--- src/rtl/gf8_mul_arbiter.sv ---
// gf8_mul_arbiter
//   Two requesters share a single GF(2^8) multiplier. Round-robin arbitration
//   feeds a 2-stage pipeline:
//     S1 holds the 15-bit carryless product, its requester id and a valid bit.
//     S2 is the output register, holding the reduced 8-bit product, id and valid.
//   Ports:
//     clk, rst                 clock and synchronous active-high reset
//     reqN_valid/_a/_b/_ready  operand-pair handshake for requester N (N = 0, 1)
//     out_valid/_ready         result handshake
//     out_id                   requester that owns out_prod
//     out_prod                 a*b mod (x^8 + POLY)
//     busy                     high while either pipeline stage holds an entry
//   Parameter:
//     POLY                     low 8 bits of the reduction polynomial (x^8 implied)
module gf8_mul_arbiter #(
    parameter logic [7:0] POLY = 8'h1B
) (
    input  logic       clk,
    input  logic       rst,
    input  logic       req0_valid,
    input  logic [7:0] req0_a,
    input  logic [7:0] req0_b,
    output logic       req0_ready,
    input  logic       req1_valid,
    input  logic [7:0] req1_a,
    input  logic [7:0] req1_b,
    output logic       req1_ready,
    output logic       out_valid,
    input  logic       out_ready,
    output logic       out_id,
    output logic [7:0] out_prod,
    output logic       busy
);

    logic        s1_valid;
    logic        s1_id;
    logic [14:0] s1_prod;
    logic        last_grant;

    logic        adv_out;
    logic        adv_s1;
    logic        grant0;
    logic        grant1;
    logic        accept;
    logic [7:0]  op_a;
    logic [7:0]  op_b;
    logic [14:0] clmul;
    logic [14:0] red;
    logic [7:0]  red_prod;

    assign adv_out = !out_valid | out_ready;
    assign adv_s1  = !s1_valid | adv_out;

    // Under contention, the pointer names the previous winner and the other
    // requester is granted.
    assign grant0 = req0_valid & (!req1_valid | last_grant);
    assign grant1 = req1_valid & (!req0_valid | !last_grant);

    assign req0_ready = grant0 & adv_s1 & !rst;
    assign req1_ready = grant1 & adv_s1 & !rst;
    assign accept     = (grant0 | grant1) & adv_s1;

    assign op_a = grant1 ? req1_a : req0_a;
    assign op_b = grant1 ? req1_b : req0_b;

    always_comb begin
        clmul = '0;
        for (int unsigned i = 0; i < 8; i++) begin
            for (int unsigned j = 0; j < 8; j++) begin
                clmul[i+j] = clmul[i+j] ^ (op_a[i] & op_b[j]);
            end
        end
    end

    // Fold the high bits from the top down. Each fold can set lower bits that
    // are still above bit 7, so the descending order matters.
    always_comb begin
        red = s1_prod;
        for (int unsigned k = 14; k >= 8; k--) begin
            if (red[k]) begin
                red[k-8 +: 8] = red[k-8 +: 8] ^ POLY;
                red[k]        = 1'b0;
            end
        end
        red_prod = red[7:0];
    end

    always_ff @(posedge clk) begin
        if (rst) begin
            s1_valid   <= 1'b0;
            s1_id      <= 1'b0;
            s1_prod    <= '0;
            out_valid  <= 1'b0;
            out_id     <= 1'b0;
            out_prod   <= '0;
            last_grant <= 1'b1;
        end else begin
            if (adv_s1) begin
                s1_valid <= accept;
                if (accept) begin
                    s1_prod    <= clmul;
                    s1_id      <= grant1;
                    last_grant <= grant1;
                end
            end
            if (adv_out) begin
                out_valid <= s1_valid;
                out_id    <= s1_id;
                out_prod  <= red_prod;
            end
        end
    end

    assign busy = s1_valid | out_valid;

endmodule

--- config.mk ---
export PLATFORM = ihp-sg13g2
export DESIGN_NAME = gf8_mul_arbiter
export DESIGN_NICKNAME = d
export VERILOG_FILES = /design/src/rtl/gf8_mul_arbiter.sv
export SDC_FILE = /design/constraint.sdc
export NUM_CORES = 1
export LEC_CHECK = 0
export ABC_AREA = 0
export BUFFER_PORTS_ARGS = -buffer_cell sg13g2_buf_2
export CORE_UTILIZATION = 35
export CTS_BUF_LIST = sg13g2_buf_4 sg13g2_buf_8 sg13g2_buf_16
export DETAILED_ROUTE_END_ITERATION = 12
export GPL_TIMING_DRIVEN = 0
export PLACE_DENSITY = 0.54
export SETUP_SLACK_MARGIN = 0.1
export SLEW_MARGIN = 20
export SYNTH_ARGS = -nofsm -noshare
export SYNTH_HDL_FRONTEND = slang
export SYNTH_SLANG_ARGS = --single-unit
--- constraint.sdc ---
create_clock -name clk -period 2.2 [get_ports clk]
set_input_delay 0.11 -clock clk [delete_from_list [all_inputs] [get_ports clk]]
set_output_delay 0.11 -clock clk [all_outputs]
set_load 0.01 [all_outputs]
==> results of run 1 <==
[state kept, by name, indices dropped and copies added, names as in the netlist]
name / count
s1_prod: 15
out_id: 1
last_grant: 1
out_prod: 8
s1_valid: 1
s1_id: 1
out_valid: 1
[layer usage]
layer	wire, um	vias up	GRT usage, %
Metal1	-	1434	-
Metal2	6180	1205	16.8
Metal3	4830	87	9.82
Metal4	566	2	0.321
Metal5	6	-	0
[worst reg2reg max path, stage delays in order, from the launching register on]
cell and delay, ns:
dfrbpq_1 0.21, and2_2 0.10, buf_8 0.09, buf_16 0.08
buf_1 0.13, o21ai_1 0.25, a22oi_1 0.13, xnor2_1 0.13
xnor2_1 0.13, o21ai_1 0.09
[cell type report]
type                       count  area (sq um)  share of cell area (%)
multi-input combinational    319          3400                    58.1
sequential                    28          1370                    23.4
timing repair buffer          56           483                    8.25
buffer                        26           290                    4.96
tie                           28           203                    3.47
clock buffer                   5          72.6                    1.24
inverter                       5          32.7                   0.558
[cell usage after synthesis]
cell type / count
nand2_1: 82
xnor2_1: 77
a22oi_1: 28
dfrbpq_1: 28
o21ai_1: 27
nand3_1: 22
nor2_1: 22
xor2_1: 20
buf_1: 17
a21oi_1: 13
mux2_1: 10
nor3_1: 8
buf_2: 4
inv_1: 4
a221oi_1: 3
buf_8: 3
or2_1: 2
and2_2: 1
buf_16: 1
buf_4: 1
inv_4: 1
nand2_2: 1
nand2b_1: 1
nor2b_1: 1
nor4_1: 1
tiehi: 1
[power by group through the flow]
stage	combinational (mW)	clock (mW)	sequential [mW]
after floorplan	0.404	0	0.864
after global placement	0.575	0	0.861
after detailed placement	0.584	0	0.864
after CTS	0.587	0.200	0.854
after global routing	0.645	0.218	0.863
final	0.582	0.190	0.852
[cells by family after synthesis]
group	Yosys count	synth area share (%)
simple gates	141	21.5
xor+xnor	97	27.6
compound gates	71	13.9
buf+inv	31	6.34
flops	28	26.9
mux	10	3.56
other cells	1	0.142
[final timing paths]
path,startpoint,end,slack [ns]
worst max register to register,last_grant,s1_prod[8],0.73
worst max-delay path,last_grant,s1_prod[8],0.73
worst min-delay path,rst,s1_prod[12],0.15
worst min register to register,out_prod[1],out_prod[1],0.30
[per-stage QoR]
step / instances / cell area [sq um] / power (mW)
after floorplan: 406 / 5290 / 1.27
after detailed placement: 462 / 5780 / 1.45
after global routing: 467 / 5850 / 1.73
after CTS: 467 / 5850 / 1.64
after global placement: 448 / 5680 / 1.44
final: 467 / 5850 / 1.63
==> results by group, run 1 <==
Placement
  – GPL Wtd Cong: 0.546
  – Hpwl dp: 9740 um
  – Placement Setup Slack: 0.606 ns
  – Port Buffers: 42

Floorplanning
  – Starting Density: 36.3%
  – Tap cells: 0
  – Core footprint: 14100 sq um
  – Core Rows: 31
  – Die Wd: 156 um
  – Die Area: 24200 sq um
  – I/O pin count: 50
  – Die Y: 156 um

STA
  – Final max-slew violation count: 0
  – Setup ws final: 0.732 ns
  – Sum Neg Setup Slack: 0 ns
  – Worst hold margin: 0.145 ns
  – Final min period: 1.47 ns
  – Worst Tran Pin Value: 0.273 ns
  – RSZ-0062 raised after global routing: false
  – Worst slew margin: 89.1%
  – Max frequency: 681 MHz
  – Hold Vio Cnt, Final: 0
  – Final setup viols: 0
  – Worst Skew: 0.00323 ns
  – Max-fanout violation count: 0
  – Final period utilization: 66.7%

Clocking
  – Clock transition at the registers of the reported paths: 0.05 ns
  – CTS tree: done
  – Sink Count: 28
  – CTS Buf Count: 5
  – Worst-Skew Late Latency: 0.20 ns
  – H-tree depth: 2
  – CTS Buffer Depth: 2
  – Hold_buf cts: 0
  – Cts repair resizes: 0
  – Clock root buffer: buf_4
  – Post-CTS setup buffers: 0

Worst setup path
  – WP data required: 2.27 ns
  – Crit Path Max Fanout: 8
  – Max incr delay on CP: 0.25 ns
  – Worst setup SP type: flip-flop
  – Crit-path cells: and2_2 > buf_8 > buf_16 > buf_1 > o21ai_1 > a22oi_1 > xnor2_1 > xnor2_1 > o21ai_1
  – CP Data Arrival Time: 1.54 ns
  – Worst reg-to-reg path cell count: 9
  – CP Class: reg2reg
  – Delay-heaviest family, CP: compound AO/OA/AOI/OAI gates
  – Crit-path slowest cell: o21ai_1
  – Worst Path Buf+Inv: 3
  – Levels on crit path: 9
  – Crit end category: flip-flop

Logic synthesis
  – Post-synthesis sequential area ratio: 26.9%
  – Mapped cell area: 5100 sq um
  – Area share of the largest cell type after synthesis: 26.9%
  – Largest area contributor in the netlist: dfrbpq_1
  – Synth area leaders: dfrbpq_1 (27%), xnor2_1 (22%), nand2_1 (12%), a22oi_1 (6.0%), xor2_1 (5.7%)
  – Synth cell types: 26
  – Cell count after synthesis: 379
  – Syn avg cell area: 13.5 sq um
  – FF+latch count, synth: 28
  – Synth warn: 1

Drt
  – Post-DRT Antenna Nets: 0
  – Vias post-DR: 2728
  – DRC: 0
  – Final wirelength: 11600 um
  – DR pass1 iterations: 4
  – Routed vias/inst: 5.84
  – Post-detailed-route wirelength per cell: 24.8 um
  – DRT iter0 DRCs: 212

Layout
  – Area grow syn2layout: 14.7%
  – Leading cell type in the layout, fill and taps excluded: nand2_1
  – # diodes: 0
  – Nets@finish: 506
  – Layout Utilization: 41.6%
  – Commonest cells after routing, fill and taps aside: nand2_1 (82), xnor2_1 (77), buf_2 (46), buf_1 (31)
  – Ratio of cells with drive above 1 in the final layout: 12.6%
  – Fillers: 917

Power and ir drop
  – Reg power frac: 52.4%
  – Peak VDD IR: 6740 uV
  – Clock Power Share: 11.7%
  – Int Pwr: 1.18 mW
  – Cell Pwr Density: 278 nW/um^2
  – Sw power: 0.449 mW
  – Leak pwr: 534 nW
  – Net Sw Frac: 27.6%
  – Logic pwr share: 35.8%

GRT
  – Vias in the first global route: 2797
  – GRT Total Usage: 6.53%
  – GRT overflow: 0
  – Initial antenna violation count: 0
  – First-pass GRT wire length: 18000 um
  – Largest net degree at the start of global routing: 9

Hold path
  – Hold WC Path Type: in2reg
  – Hold path depth: 4

Job
  – MaxCap Viol Count: 0

Run status
  – Result of the run: finished clean
(Power assumes the default switching activity.)
==> run 2: changes to the inputs <==
--- a/config.mk
+++ b/config.mk
@@ -11,7 +11,7 @@
 export CTS_BUF_LIST = sg13g2_buf_4 sg13g2_buf_8 sg13g2_buf_16
 export DETAILED_ROUTE_END_ITERATION = 12
 export GPL_TIMING_DRIVEN = 0
-export PLACE_DENSITY = 0.54
+export PLACE_DENSITY = 0.56
 export SETUP_SLACK_MARGIN = 0.1
 export SLEW_MARGIN = 20
 export SYNTH_ARGS = -nofsm -noshare
==> constraint.sdc (replaced) <==
create_clock -name clk -period 1.3 [get_ports clk]
set_input_delay 0.065 -clock clk [delete_from_list [all_inputs] [get_ports clk]]
set_output_delay 0.065 -clock clk [all_outputs]
set_load 0.01 [all_outputs]
==> run 2 against run 1 <==
  * The run now ends with setup timing unresolved
  * Clock-buffer cell count is the same
  * Flip-flop and latch count is the same
  * Sequential power grew 69%
  * Global-route usage grew 0.11 points
  * Non-clock buffer count grew 27
  * Critical path depth grew 1
  * Via count grew 5.1%
==> results by group, run 2 (same netlist as run 1, synthesis figures left out) <==
Job
  – MaxCap Viol Count: 0 (unchanged)

Layout
  – # diodes: 0 (unchanged)
  – Biggest regs: s1_prod (15), out_prod (8)
  – Leading cell type in the layout, fill and taps excluded: nand2_1
  – Fillers: 908 (-0.98%)
  – Final std cells w/o fill: 494 (+5.8%)
  – Max reg flops: 15 (unchanged)
  – Ratio of cells with drive above 1 in the final layout: 17.2% (+4.6 points)
  – Area grow syn2layout: 21.8%
  – Biggest register: s1_prod
  – Commonest cells after routing, fill and taps aside: nand2_1 (81), xnor2_1 (77), buf_2 (62), buf_1 (36)
  – Nets@finish: 533 (+5.3%)

Clocking
  – CTS tree: done
  – Clock root buffer: buf_4
  – Sink Count: 28 (unchanged)
  – Worst-Skew Late Latency: 0.19 ns (about the same)
  – Clock transition at the registers of the reported paths: 0.05 ns (about the same)
  – Hold_buf cts: 0 (unchanged)
  – H-tree depth: 2 (unchanged)
  – CTS Buf Count: 5 (unchanged)
  – CTS Buffer Depth: 2 (unchanged)

Drt
  – WL Metal2: 6200 um (+0.31%)
  – DRC: 0 (unchanged)
  – DR pass1 iterations: 4 (unchanged)
  – Routed vias/inst: 5.80 (-0.65%)
  – DRT iter0 DRCs: 153 (-28%)
  – DR WL Metal4: 763 um (+35%)
  – Post-DRT Antenna Nets: 0 (unchanged)
  – Metal3 Wirelength: 4860 um (+0.64%)
  – Final wirelength: 11800 um (+2.2%)
  – Vias post-DR: 2867 (+5.1%)
  – Post-detailed-route wirelength per cell: 24.0 um (-3.4%)

Floorplanning
  – Die Y: 156 um (unchanged)
  – Die Wd: 156 um (unchanged)
  – Tap cells: 0 (unchanged)
  – Core Rows: 31 (unchanged)
  – Die Area: 24200 sq um (unchanged)
  – Starting Density: 36.3% (unchanged)
  – I/O pin count: 50 (unchanged)
  – Core footprint: 14100 sq um (unchanged)

Placement
  – GPL Wtd Cong: 0.565 (+3.3%)
  – Port Buffers: 42 (unchanged)
  – Hpwl dp: 9500 um (-2.5%)
  – Placed cells: 462 (unchanged)
  – Placement Setup Slack: -0.260 ns (-0.866 ns)

Power and ir drop
  – Net Sw Frac: 27.2% (-0.41 points)
  – Leak pwr: 518 nW (-2.9%)
  – Peak VDD IR: 11000 uV (+63%)
  – Reg power frac: 51.4% (-1.0 points)
  – Clock Power Share: 11.2% (-0.5 points)
  – Int Pwr: 2.04 mW (+74%)
  – Cell Pwr Density: 451 nW/um^2 (+62%)
  – Logic pwr share: 37.4% (+1.6 points)
  – Sw power: 0.763 mW (+70%)

STA
  – RSZ-0062 raised after global routing: true
  – Final setup viols: 5 (+5)
  – Max-fanout violation count: 0 (unchanged)
  – Worst slew margin: 89.5% (+0.38 points)
  – Worst Tran Pin Value: 0.264 ns (-0.00943 ns)
  – Worst Skew: 0.00305 ns (-0.000180 ns)
  – Final min period: 1.34 ns (-0.128 ns)
  – Hold Vio Cnt, Final: 0 (unchanged)
  – Setup ws final: -0.0404 ns (-0.772 ns)
  – Final period utilization: 103% (+36 points)
  – Final max-slew violation count: 0 (unchanged)
  – Max frequency: 746 MHz (+9.5%)

Run status
  – Result of the run: finished with violations
  – Failing checks: setup timing

Worst setup path
  – CP Data Arrival Time: 1.41 ns (-0.13 ns)
  – Crit Path Max Fanout: 8 (unchanged)
  – Worst setup SP type: flip-flop
  – FF-to-FF End: s1_prod[4]
  – Worst R2R Start: last_grant
  – CP Class: reg2reg
  – Worst reg-to-reg path cell count: 10 (+1)
  – WP data required: 1.37 ns (-0.90 ns)
  – Crit end category: flip-flop
  – Reg2Reg Setup Slack: -0.04 ns (-0.77 ns)

GRT
  – Vias in the first global route: 2923 (+4.5%)
  – Largest net degree at the start of global routing: 9 (unchanged)
  – GRT Total Usage: 6.64% (+0.11 points)
  – First-pass GRT wire length: 18500 um (+3.0%)
  – GRT overflow: 0 (unchanged)
  – Initial antenna violation count: 0 (unchanged)

Hold path
  – Hold WC Path Type: in2reg
  – Hold path depth: 4 (unchanged)
  – Hold Crit Start: rst
  – Hold EP: s1_prod[12]
## run 2: cell types whose count changed in the layout (fill, tap and decap cells not counted)
| cell | before | now |
|---|---|---|
| nand2_2 | 1 | 2 |
| buf_2 | 46 | 62 |
| nor2_2 | 0 | 2 |
| dfrbpq_1 | 28 | 27 |
| buf_4 | 6 | 8 |
| nand2_1 | 82 | 81 |
| buf_1 | 31 | 36 |
| dfrbpq_2 | 0 | 1 |
| buf_8 | 3 | 5 |
| nor2_1 | 22 | 20 |
| buf_16 | 1 | 3 |
## run 2: stage by stage
stage | cell area (sq um) | hold slack (ns) | setup TNS, ns | power [mW] | utilization (%)
finish | 6210 | 0.0956 | -0.139 | 2.80 | 44.2
global route | 6210 | 0.103 | -0.877 | 2.98 | 44.2
CTS | 6080 | 0.0908 | -0.0883 | 2.80 | 43.2
detailed placement | 5780 | 0.282 | -2.70 | 2.45 | 41.1
global placement | 5680 | 0.285 | 0 | 2.43 | 40.4
floorplan | 5290 | 0.201 | 0 | 2.15 | -
## run 2: power by group through the flow
stage	Sequential [mW]	Clock (mW)	Combinational, mW
after global routing	1.46	0.363	1.16
after floorplan	1.46	0	0.683
after global placement	1.46	0	0.969
final	1.44	0.313	1.05
after CTS	1.44	0.329	1.03
after detailed placement	1.46	0	0.988
## run 2: worst max path at each step
stage,slack [ns],endpoint,cells past startpoint,start
floorplan,0.20,s1_prod[2],8,last_grant
global placement,0.004,s1_prod[2],8,last_grant
detailed placement,-0.26,s1_prod[9],11,req1_valid
CTS,-0.04,s1_prod[2],9,last_grant
global route,-0.12,s1_prod[4],10,last_grant
finish,-0.04,s1_prod[4],10,last_grant
## run 2: worst max-delay path, stage by stage, from the launching register on
cell,delay [ns]
dfrbpq_2,0.20
and2_2,0.09
buf_8,0.08
buf_16,0.07
buf_16,0.07
buf_1,0.06
o21ai_1,0.16
a22oi_1,0.16
xnor2_1,0.13
xnor2_1,0.11
a21oi_1,0.08
## run 2: per-layer routing
metal | track usage [%] | share of wire [%]
Metal2 | 17.3 | 52
Metal3 | 9.73 | 41
Metal4 | 0.452 | 6.4
Metal5 | 0 | 0.13
## run 2: timing repair
item	CTS	global route
setup buffers	19	8
endpoints found under the setup margin	14	17
pin swaps	25	18
gates resized for setup	16	11
## run 2: area by class of cell
cell class	count	area (sq um)	area share, %
timing repair buffer	83	813	13.1
buffer	26	308	4.97
tie	28	203	3.27
multi-input combinational	319	3410	54.9
clock buffer	5	72.6	1.17
sequential	28	1370	22.1
inverter	5	32.7	0.526
==> run 3: changes to the inputs <==
--- a/config.mk
+++ b/config.mk
@@ -11,7 +11,7 @@
 export CTS_BUF_LIST = sg13g2_buf_4 sg13g2_buf_8 sg13g2_buf_16
 export DETAILED_ROUTE_END_ITERATION = 12
 export GPL_TIMING_DRIVEN = 0
-export PLACE_DENSITY = 0.56
+export PLACE_DENSITY = 0.62
 export SETUP_SLACK_MARGIN = 0.1
 export SLEW_MARGIN = 20
 export SYNTH_ARGS = -nofsm -noshare
==> run 3 against run 2 <==
  * Core utilization down 0.052 points
  * First-iteration DRC count up 28%
  * Worst hold slack improved by 0.0011 ns
  * Final cell count grew 0.20%
  * Worst setup slack gained 0.014 ns
  * The run still ends with setup timing unresolved
  * Total power shrank 0.12%
  * Register-to-register slack is essentially flat
  * Die area is the same
  * Critical path type unchanged
  * Flip-flop and latch count stayed put
  * Critical endpoint is now s1_prod[12]
  * Critical path depth down 1
  * Final area fell by 0.12%
==> results by group, run 3 (same netlist as run 1, synthesis figures left out) <==
Run status
  – Result of the run: finished with violations
  – Failing checks: setup timing

Layout
  – # diodes: 0 (unchanged)
  – Biggest regs: s1_prod (15), out_prod (8)
  – Ratio of cells with drive above 1 in the final layout: 15.8% (-1.4 points)
  – Final std cells w/o fill: 495 (+0.20%)
  – Layout Utilization: 44.1% (-0.052 points)
  – Nets@finish: 534 (+0.19%)
  – Leading cell type in the layout, fill and taps excluded: nand2_1
  – Max reg flops: 15 (unchanged)
  – Area grow syn2layout: 21.7%
  – Biggest register: s1_prod
  – Commonest cells after routing, fill and taps aside: nand2_1 (81), xnor2_1 (77), buf_2 (56), buf_1 (44)
  – Final Cell Area: 6200 sq um (-0.12%)

Placement
  – Hpwl dp: 9280 um (-2.3%)
  – Placement Setup Slack: -0.267 ns (-0.00707 ns)
  – Placed cells: 462 (unchanged)
  – Port Buffers: 42 (unchanged)
  – GPL Wtd Cong: 0.569 (+0.69%)
  – Placed cell area: 5780 sq um (unchanged)

Drt
  – Routed vias/inst: 5.88 (+1.3%)
  – DR WL Metal4: 853 um (+12%)
  – Vias post-DR: 2909 (+1.5%)
  – DRT iter0 DRCs: 196 (+28%)
  – DRC: 0 (unchanged)
  – Metal3 Wirelength: 5230 um (+7.7%)
  – Post-detailed-route wirelength per cell: 23.7 um (-0.94%)
  – DR pass1 iterations: 4 (unchanged)
  – Post-DRT Antenna Nets: 0 (unchanged)
  – Final wirelength: 11800 um (-0.74%)
  – WL Metal2: 5670 um (-8.7%)

STA
  – Worst Skew: 0.00257 ns (-0.000483 ns)
  – Final min period: 1.33 ns (-0.0142 ns)
  – Final max-slew violation count: 0 (unchanged)
  – Hold Vio Cnt, Final: 0 (unchanged)
  – Worst slew margin: 88.6% (-0.84 points)
  – Max frequency: 754 MHz (+1.1%)
  – Final setup viols: 4 (-1)
  – Worst Tran Pin Value: 0.285 ns (+0.0210 ns)
  – Setup ws final: -0.0262 ns (+0.0142 ns)
  – RSZ-0062 raised after global routing: true
  – Final period utilization: 102% (-1.1 points)
  – Max-fanout violation count: 0 (unchanged)

Hold path
  – Hold Crit Start: rst
  – Hold WC Path Type: in2reg
  – Hold EP: s1_prod[12]
  – Hold path depth: 4 (unchanged)

Power and ir drop
  – Leak pwr: 517 nW (-0.27%)
  – Total power: 2.80 mW (-0.12%)
  – Peak VDD IR: 7110 uV (-35%)
  – Cell Pwr Density: 451 nW/um^2 (about the same)

Worst setup path
  – Worst reg-to-reg path cell count: 9 (-1)
  – Reg2Reg Setup Slack: -0.03 ns (about the same)
  – WP data required: 1.37 ns (about the same)
  – FF-to-FF End: s1_prod[12]
  – Delay-heaviest family, CP: XOR/XNOR gates
  – Crit end category: flip-flop
  – Worst setup SP type: flip-flop
  – Crit Path Max Fanout: 8 (unchanged)
  – Crit-path slowest cell: dfrbpq_2
  – CP Data Arrival Time: 1.39 ns (-0.02 ns)
  – Crit-path cells: buf_1 > nand2_2 > buf_8 > buf_8 > nand3_1 > a22oi_1 > xor2_1 > xnor2_1 > o21ai_1
  – CP Class: reg2reg
  – Worst R2R Start: last_grant
  – Crit path top cell by count: buf_8
  – Max incr delay on CP: 0.20 ns (about the same)
  – Worst Path Buf+Inv: 3 (-1)

Floorplanning
  – I/O pin count: 50 (unchanged)
  – Die Y: 156 um (unchanged)
  – Die Area: 24200 sq um (unchanged)
  – Tap cells: 0 (unchanged)
  – Die Wd: 156 um (unchanged)
  – Core footprint: 14100 sq um (unchanged)
  – Core Rows: 31 (unchanged)
  – Starting Density: 36.3% (unchanged)

GRT
  – GRT overflow: 0 (unchanged)
  – Initial antenna violation count: 0 (unchanged)
  – First-pass GRT wire length: 18500 um (-0.16%)
  – GRT Total Usage: 6.66% (+0.017 points)
  – Vias in the first global route: 2906 (-0.58%)
  – Largest net degree at the start of global routing: 9 (unchanged)

Clocking
  – Clock root buffer: buf_4
  – CTS tree: done
  – CTS Buffer Depth: 2 (unchanged)
  – Clock transition at the registers of the reported paths: 0.05 ns (about the same)
  – Sink Count: 28 (unchanged)
  – Worst-Skew Late Latency: 0.20 ns (about the same)
  – CTS Buf Count: 5 (unchanged)
  – Hold_buf cts: 0 (unchanged)
  – H-tree depth: 2 (unchanged)

Job
  – MaxCap Viol Count: 0 (unchanged)
## run 3: changes by cell type in the layout (fill, tap and decap cells not counted), sizes merged
| cell | previous run | this run |
|---|---|---|
| buf | 114 | 115 |
## run 3: how the worst max path moves through the flow
stage	cells after the start	endpoint	startpoint	slack, ns
CTS	10	s1_prod[8]	last_grant	-0.0008
finish	9	s1_prod[12]	last_grant	-0.03
global placement	8	s1_prod[8]	last_grant	-0.01
floorplan	8	s1_prod[2]	last_grant	0.20
detailed placement	11	s1_prod[3]	req1_valid	-0.27
global route	9	s1_prod[12]	last_grant	-0.14
## run 3: report_power, final
group	total [mW]	internal [mW]	switching, mW
combinational	1.04	0.516	0.526
sequential	1.44	1.38	0.0650
clock	0.316	0.142	0.173
total	2.80	2.04	0.764
## run 3: metal layers
metal,share of wire (%),vias up,global-route usage [%]
Metal1,-,1495,-
Metal5,0.017,-,0
Metal2,48,1284,16.4
Metal3,45,128,10.6
Metal4,7.3,2,0.302
## run 3: what timing repair did
item,4_1_cts,5_1_grt
gates resized for setup,15,9
setup buffers,17,11
endpoints found under the setup margin,15,18
pin swaps,26,19
hold endpoints to repair,0,0
## run 3: layout make-up
cell class | count | area, sq um
Clock buffer | 5 | 72.6
Tie cell | 28 | 203
Buffer | 26 | 308
Fill cell | 900 | 7860
Timing Repair Buffer | 84 | 802
Multi-Input combinational cell | 319 | 3410
Sequential cell | 28 | 1370
Inverter | 5 | 32.7
## run 3: per-stage QoR
| stage | setup TNS [ns] | hold WS (ns) |
|---|---|---|
| 2_1_floorplan | 0 | 0.201 |
| 3_3_place_gp | -0.0117 | 0.286 |
| 3_5_place_dp | -2.72 | 0.290 |
| 4_1_cts | -0.000811 | 0.0984 |
| 5_1_grt | -0.680 | 0.0965 |
| 6_report | -0.0601 | 0.0967 |
## run 3: worst min-delay path: cells and delay by family
family / cells / cell delay, ns
compound gates: 1 / 0.04
buf+inv: 2 / 0.11
simple gates: 1 / 0.05
